**src/rtl/half_adder_pkg.sv**
```systemverilog
// Shared constants and helpers for the half_adder block.
package half_adder_pkg;

  localparam int unsigned WIDTH_MAX = 64;
  localparam int unsigned CNT_W_MAX = 32;

  // Number of set bits in a lane vector, zero-extended to WIDTH_MAX.
  function automatic int unsigned popcount(input logic [WIDTH_MAX-1:0] v);
    int unsigned n;
    n = 0;
    for (int i = 0; i < WIDTH_MAX; i++) begin
      if (v[i]) n++;
    end
    return n;
  endfunction

endpackage

```
**src/rtl/half_adder_cell.sv**
```systemverilog
// Purely combinational 1-bit half adder.
module half_adder_cell (
  input  logic a,
  input  logic b,
  output logic sum,
  output logic cout
);

  assign sum  = a ^ b;
  assign cout = a & b;

endmodule

```
**src/rtl/half_adder.sv**
```systemverilog
// WIDTH independent half-adder lanes behind a one-deep valid/ready output register.
// Optional saturating carry-event counter enabled by HALF_ADDER_CARRY_CNT_EN.
module half_adder
  import half_adder_pkg::*;
#(
  parameter int unsigned WIDTH = 1,
  parameter int unsigned CNT_W = 16
) (
  input  logic             clk,
  input  logic             rst,
  input  logic             in_valid,
  output logic             in_ready,
  input  logic [WIDTH-1:0] a,
  input  logic [WIDTH-1:0] b,
  output logic             out_valid,
  input  logic             out_ready,
  output logic [WIDTH-1:0] sum,
  output logic [WIDTH-1:0] cout
`ifdef HALF_ADDER_CARRY_CNT_EN
  ,
  output logic [CNT_W-1:0] carry_cnt
`endif
);

  if (WIDTH < 1 || WIDTH > WIDTH_MAX || CNT_W < 1 || CNT_W > CNT_W_MAX) begin : g_bad_param
    $error("half_adder: WIDTH or CNT_W out of legal range");
  end

  logic [WIDTH-1:0] lane_sum;
  logic [WIDTH-1:0] lane_cout;

  for (genvar i = 0; i < WIDTH; i++) begin : g_lane
    half_adder_cell u_cell (
      .a    (a[i]),
      .b    (b[i]),
      .sum  (lane_sum[i]),
      .cout (lane_cout[i])
    );
  end

  logic             valid_q, valid_d;
  logic [WIDTH-1:0] sum_q, sum_d;
  logic [WIDTH-1:0] cout_q, cout_d;
  logic             accept;

  // Slot frees up in the same cycle the consumer drains it.
  assign in_ready = !valid_q || out_ready;
  assign accept   = in_valid && in_ready;

  always_comb begin
    valid_d = valid_q;
    sum_d   = sum_q;
    cout_d  = cout_q;
    if (accept) begin
      valid_d = 1'b1;
      sum_d   = lane_sum;
      cout_d  = lane_cout;
    end else if (out_ready) begin
      valid_d = 1'b0;
    end
  end

  always_ff @(posedge clk or posedge rst) begin
    if (rst) begin
      valid_q <= 1'b0;
      sum_q   <= '0;
      cout_q  <= '0;
    end else begin
      valid_q <= valid_d;
      sum_q   <= sum_d;
      cout_q  <= cout_d;
    end
  end

  assign out_valid = valid_q;
  assign sum       = sum_q;
  assign cout      = cout_q;

`ifdef HALF_ADDER_CARRY_CNT_EN
  localparam logic [63:0] CntMax = (64'd1 << CNT_W) - 64'd1;

  logic [CNT_W-1:0] cnt_q, cnt_d;
  logic [63:0]      cnt_sum;

  // Add in 64 bits so the saturation compare never sees a wrapped value.
  always_comb begin
    cnt_sum = 64'(cnt_q) + 64'(popcount(WIDTH_MAX'(lane_cout)));
    cnt_d   = cnt_q;
    if (accept) begin
      cnt_d = (cnt_sum > CntMax) ? CntMax[CNT_W-1:0] : cnt_sum[CNT_W-1:0];
    end
  end

  always_ff @(posedge clk or posedge rst) begin
    if (rst) begin
      cnt_q <= '0;
    end else begin
      cnt_q <= cnt_d;
    end
  end

  assign carry_cnt = cnt_q;
`endif

endmodule

```
**config.mk**
```make
export PLATFORM = ihp-sg13g2
export DESIGN_NAME = half_adder
export DESIGN_NICKNAME = d
export VERILOG_FILES = /design/src/rtl/half_adder_pkg.sv /design/src/rtl/half_adder_cell.sv /design/src/rtl/half_adder.sv
export SDC_FILE = /design/constraint.sdc
export NUM_CORES = 1
export LEC_CHECK = 0
export BUFFER_PORTS_ARGS = -buffer_cell sg13g2_buf_2
export CAP_MARGIN = 20
export CORE_AREA = 24 24 87 90
export DETAILED_ROUTE_END_ITERATION = 10
export DIE_AREA = 0 0 111 114
export PLACE_DENSITY_LB_ADDON = 0.2
export SYNTH_ARGS = -nofsm -noshare
export SYNTH_HDL_FRONTEND = slang
export SYNTH_SLANG_ARGS = --single-unit
```
**constraint.sdc**
```tcl
create_clock -name clk -period 0.8 [get_ports clk]
set_clock_uncertainty 0.2 [all_clocks]
set_input_delay 0.04 -clock clk [delete_from_list [all_inputs] [get_ports clk]]
set_output_delay 0.04 -clock clk [all_outputs]
set_load 0.05 [all_outputs]
```
Word level (Yosys, flattened, before mapping)
Cells that the tools add are included.
W data, S select, Z words.

word-level totals
  register bits after elaboration = 3
  input bits = 6
  output and inout port bits = 4
  word-level logic and storage cells = 11

cells by class
  muxes and demuxes = 2
  bitwise gates (word level) = 2
  reductions and logical operators = 4

operators by type and width
  operator             count
  $mux W1              2
  $reduce_bool A2 Y1   1
  $and A1 B1 Y1        1
  $logic_and A1 B1 Y1  1
  $logic_not A1 Y1     1
  $logic_or A1 B1 Y1   1
  $xor A1 B1 Y1        1

Longest topological paths before layout
  depth after elaboration = 4
  depth in mapped cells = 3
  gate-level depth less buffers = 3

Hierarchy
From an unflattened synthesis, not the netlist that was laid out.

unflattened totals
  cells, all modules = 11
  area, all modules = 246.8 µm²

by module, submodules not included
  module           times used  cells each  area each (µm²)  sequential area each (µm²)
  half_adder       1           9           223.2            147.0
  half_adder_cell  1           2           23.6             0.0

Worst setup path before layout
Ideal clock, no wire load.

  kind = register to register
  from = reg valid_q, in the netlist out_valid
  to = reg cout_q, in the netlist cout
  setup time = 0.123 ns
  arrival = 0.807 ns
  required time = 0.477 ns
  slack = -0.331 ns
  stages on the path, launching flop included = 4
  path buffers = 0
  period minus slack after synthesis = 1.131 ns
  cells stage by stage = dfrbpq_1 -> nand2b_2 -> nand2_2 -> mux2_1

between the ends
  longest elaborated chain between the ends = 3

ends and longest elaborated chain
  element                 RTL line          RTL
  start, declared         half_adder.sv:41  logic valid_q, valid_d;
  start signal, assigned  half_adder.sv:69  valid_q <= valid_d;
  $logic_not A1 Y1        half_adder.sv:47  assign in_ready = !valid_q || out_ready;
  $logic_or A1 B1 Y1      half_adder.sv:47
  named net in_ready      half_adder.sv:12  output logic in_ready,
  $logic_and A1 B1 Y1     half_adder.sv:48  assign accept = in_valid && in_ready;
  end signal, assigned    half_adder.sv:71  cout_q <= cout_d;
  end, declared           half_adder.sv:43  logic [WIDTH-1:0] cout_q, cout_d;

The timed path passes the listed nets, and every way through them passes these cells.
A chain may end at the register's enable or synchronous reset.

Worst setup path after layout
  from = reg valid_q, in the netlist out_valid
  to = reg cout_q, in the netlist cout

between the ends
  longest elaborated chain between the ends = 3

ends and longest elaborated chain
  element              RTL line
  $logic_not A1 Y1     half_adder.sv:47
  $logic_or A1 B1 Y1   half_adder.sv:47
  $logic_and A1 B1 Y1  half_adder.sv:48

No other way between the ends.

==> flow_metrics.tcl <==
set metrics [dict create \
    seqCellArea_um2 149 \
    drt_iter0_markers 2 \
    power_density_nw_per_um2 1150 \
    post_dp_cell_area_um2 330 \
    io_buffers 9 \
    num-fill-cells 299 \
    synth.yosys.seq_area_share_pct 59.6 \
    nets 33 \
    p_sw_mw 0.112 \
    setup_viol 0 \
    final_cells 26 \
    cp-end-kind "flop" \
    taps 0 \
    tritoncts "done" \
    p_clk_share_pct 27.8 \
    crit_fanout 3 \
    start_util_pct 6.49 \
    switching_share_pct 24.8 \
    crit_slowest_cell "dfrbpq_2" \
    grt_pass1_vias 145 \
    multi_input_area_um2 94.3 \
    cts_hold_buf 1 \
    hold_violations 3 \
    ys_types 8 \
    coreArea_um2 3800 \
    slew_headroom_pct 95.2 \
    drive_above_1_share_pct 57.7 \
    grt.overflow.total 0 \
    dieArea_um2 12700 \
    violations "hold timing" \
    worst_pin_slew_ps 121 \
    arrival_ps 590 \
    dieHeight_um 114 \
    routedWlPerCell_um 28.6 \
    tns_ps 0 \
    viasPerCell 4.46 \
    ys_ff_latch 3 \
    ir_worst_vdd_mv 0.966 \
    cts.root.buffer_cell "buf_2" \
    ant_nets 0 \
    hold-worst-slack_ps -128 \
    grt_use_total_pct 0.945 \
    grt_first_pass_wirelength_um 1050 \
    clock-sinks 3 \
    seq_power_share_pct 51.1 \
    cts-htree-levels 1 \
    p_comb_share_pct 21.1 \
    rsz0062_at_grt "true" \
    io-pin-count 10 \
    crit_chain "nand2b_2, nand2_2, mux2_1" \
    syn-cell-area_um2 247 \
    min_period_ps 774 \
    detailroute.via_count 116 \
    drtPass1Iterations 2 \
    place.gp.congestion 0.520 \
    grt_max_degree 4 \
    clkLatencyLatePin_ps 140 \
    path_clk_slew_ps 30 \
    min_path_type "in2reg" \
    num_rows 16 \
    p_leak_nw 213 \
    final_area_um2 392 \
    fp.dieW_um 111 \
    finalPower_mw 0.451 \
    worstSetupPathType "reg2reg" \
    finalCritPeriodShare_pct 96.8 \
    outcome "finished, violations left" \
    antenna_found_initial 0 \
    slowest_delay_ps 190 \
    place_inst 20 \
    drv_cap 0 \
    intPower_mw 0.339 \
    syn_avg_cell_area_um2 22.4 \
    drc 0 \
    max_freq_mhz 1290 \
    numCtsBuffers 3 \
    clk_path_buf_depth 2 \
    cp-start-kind "flop" \
    drv_fanout 0 \
    finalMaxSlewViolations 0 \
    synth.net_count 17 \
    cp.required_ps 620 \
    wirelength_um 743 \
    yosys_warnings 1 \
    diodes 0 \
    syn_inst 11 \
    area_growth_pct 58.8 \
]
-- cell usage after synthesis --
cell	instances	area, um^2
nand2b_1	1	9.07
nand2_2	1	10.9
mux2_1	2	36.3
dfrbpq_1	3	147
inv_1	1	5.44
and2_1	1	9.07
xor2_1	1	14.5
nand2b_2	1	14.5
-- area by class of cell --
cell class              count  share of cell area, %
inverters                   1                   1.39
clock inverters             1                   1.39
repair buffers             11                   28.2
multi-input cells           7                   24.1
flip-flops and latches      3                   38.0
clock buffers               3                   6.94
-- state kept, by name (all words and copies together), names as in the netlist --
register	count
cout	1
out_valid	1
sum	1
-- critical path, delay by kind of cell (launching register included) --
kind / cells / cell delay (ps)
muxes: 1 / 150
DFF: 1 / 190
and+or+nand+nor: 2 / 120
-- worst paths after layout --
kind	startpoint	cells past startpoint	slack, ps	end
hold / removal	in_valid	2	-130	out_valid
hold reg to reg	sum	1	120	sum
setup / recovery	out_valid	3	30	cout
setup reg to reg	out_valid	3	30	cout
max in group asynchronous	rst	3	40	cout
min in group asynchronous	rst	3	340	out_valid
-- cell families after synthesis --
kind of cell	count (synthesis)	share of synthesized area [%]
XOR/XNOR	1	5.88
flip-flops	3	59.6
buffers and inverters	1	2.21
multiplexers	2	14.7
AND/OR/NAND/NOR	4	17.6
-- layer usage --
layer | wire, um | track usage, % | vias to the layer above
Metal5 | 0 | 0 | -
Metal1 | - | - | 66
Metal4 | 0 | 0 | 0
Metal2 | 223 | 1.50 | 50
Metal3 | 520 | 2.16 | 0
-- stage by stage --
step           setup WS, ps  util (%)
6_report               25.8      10.3
3_5_place_dp           33.4      8.68
4_1_cts                11.2      9.97
3_3_place_gp           54.0      8.68
5_1_grt               -5.35      10.3
2_1_floorplan          -205         -
-- placed cells by master, fill, tap and decap left out, drive strengths merged --
cell / n
xor2: 1
buf: 13
dlygate4sd3: 1
nand2: 1
nand2b: 2
inv: 2
and2: 1
mux2: 2
dfrbpq: 3
-- what timing repair did --
action | 4_1_cts | 5_1_grt
setup buffers | 0 | 1
gates resized for setup | 0 | 1
endpoints found under the setup margin | 0 | 2
endpoints found under the hold margin | 6 | 3
-- power groups by stage --
stage	sequential (mW)	combinational (mW)	clock, mW
after floorplan	0.262	0.0269	0
after global placement	0.231	0.0885	0
after detailed placement	0.233	0.0904	0
after CTS	0.231	0.0937	0.129
after global routing	0.233	0.101	0.144
final	0.231	0.0952	0.125
(Power assumes the default switching activity.)
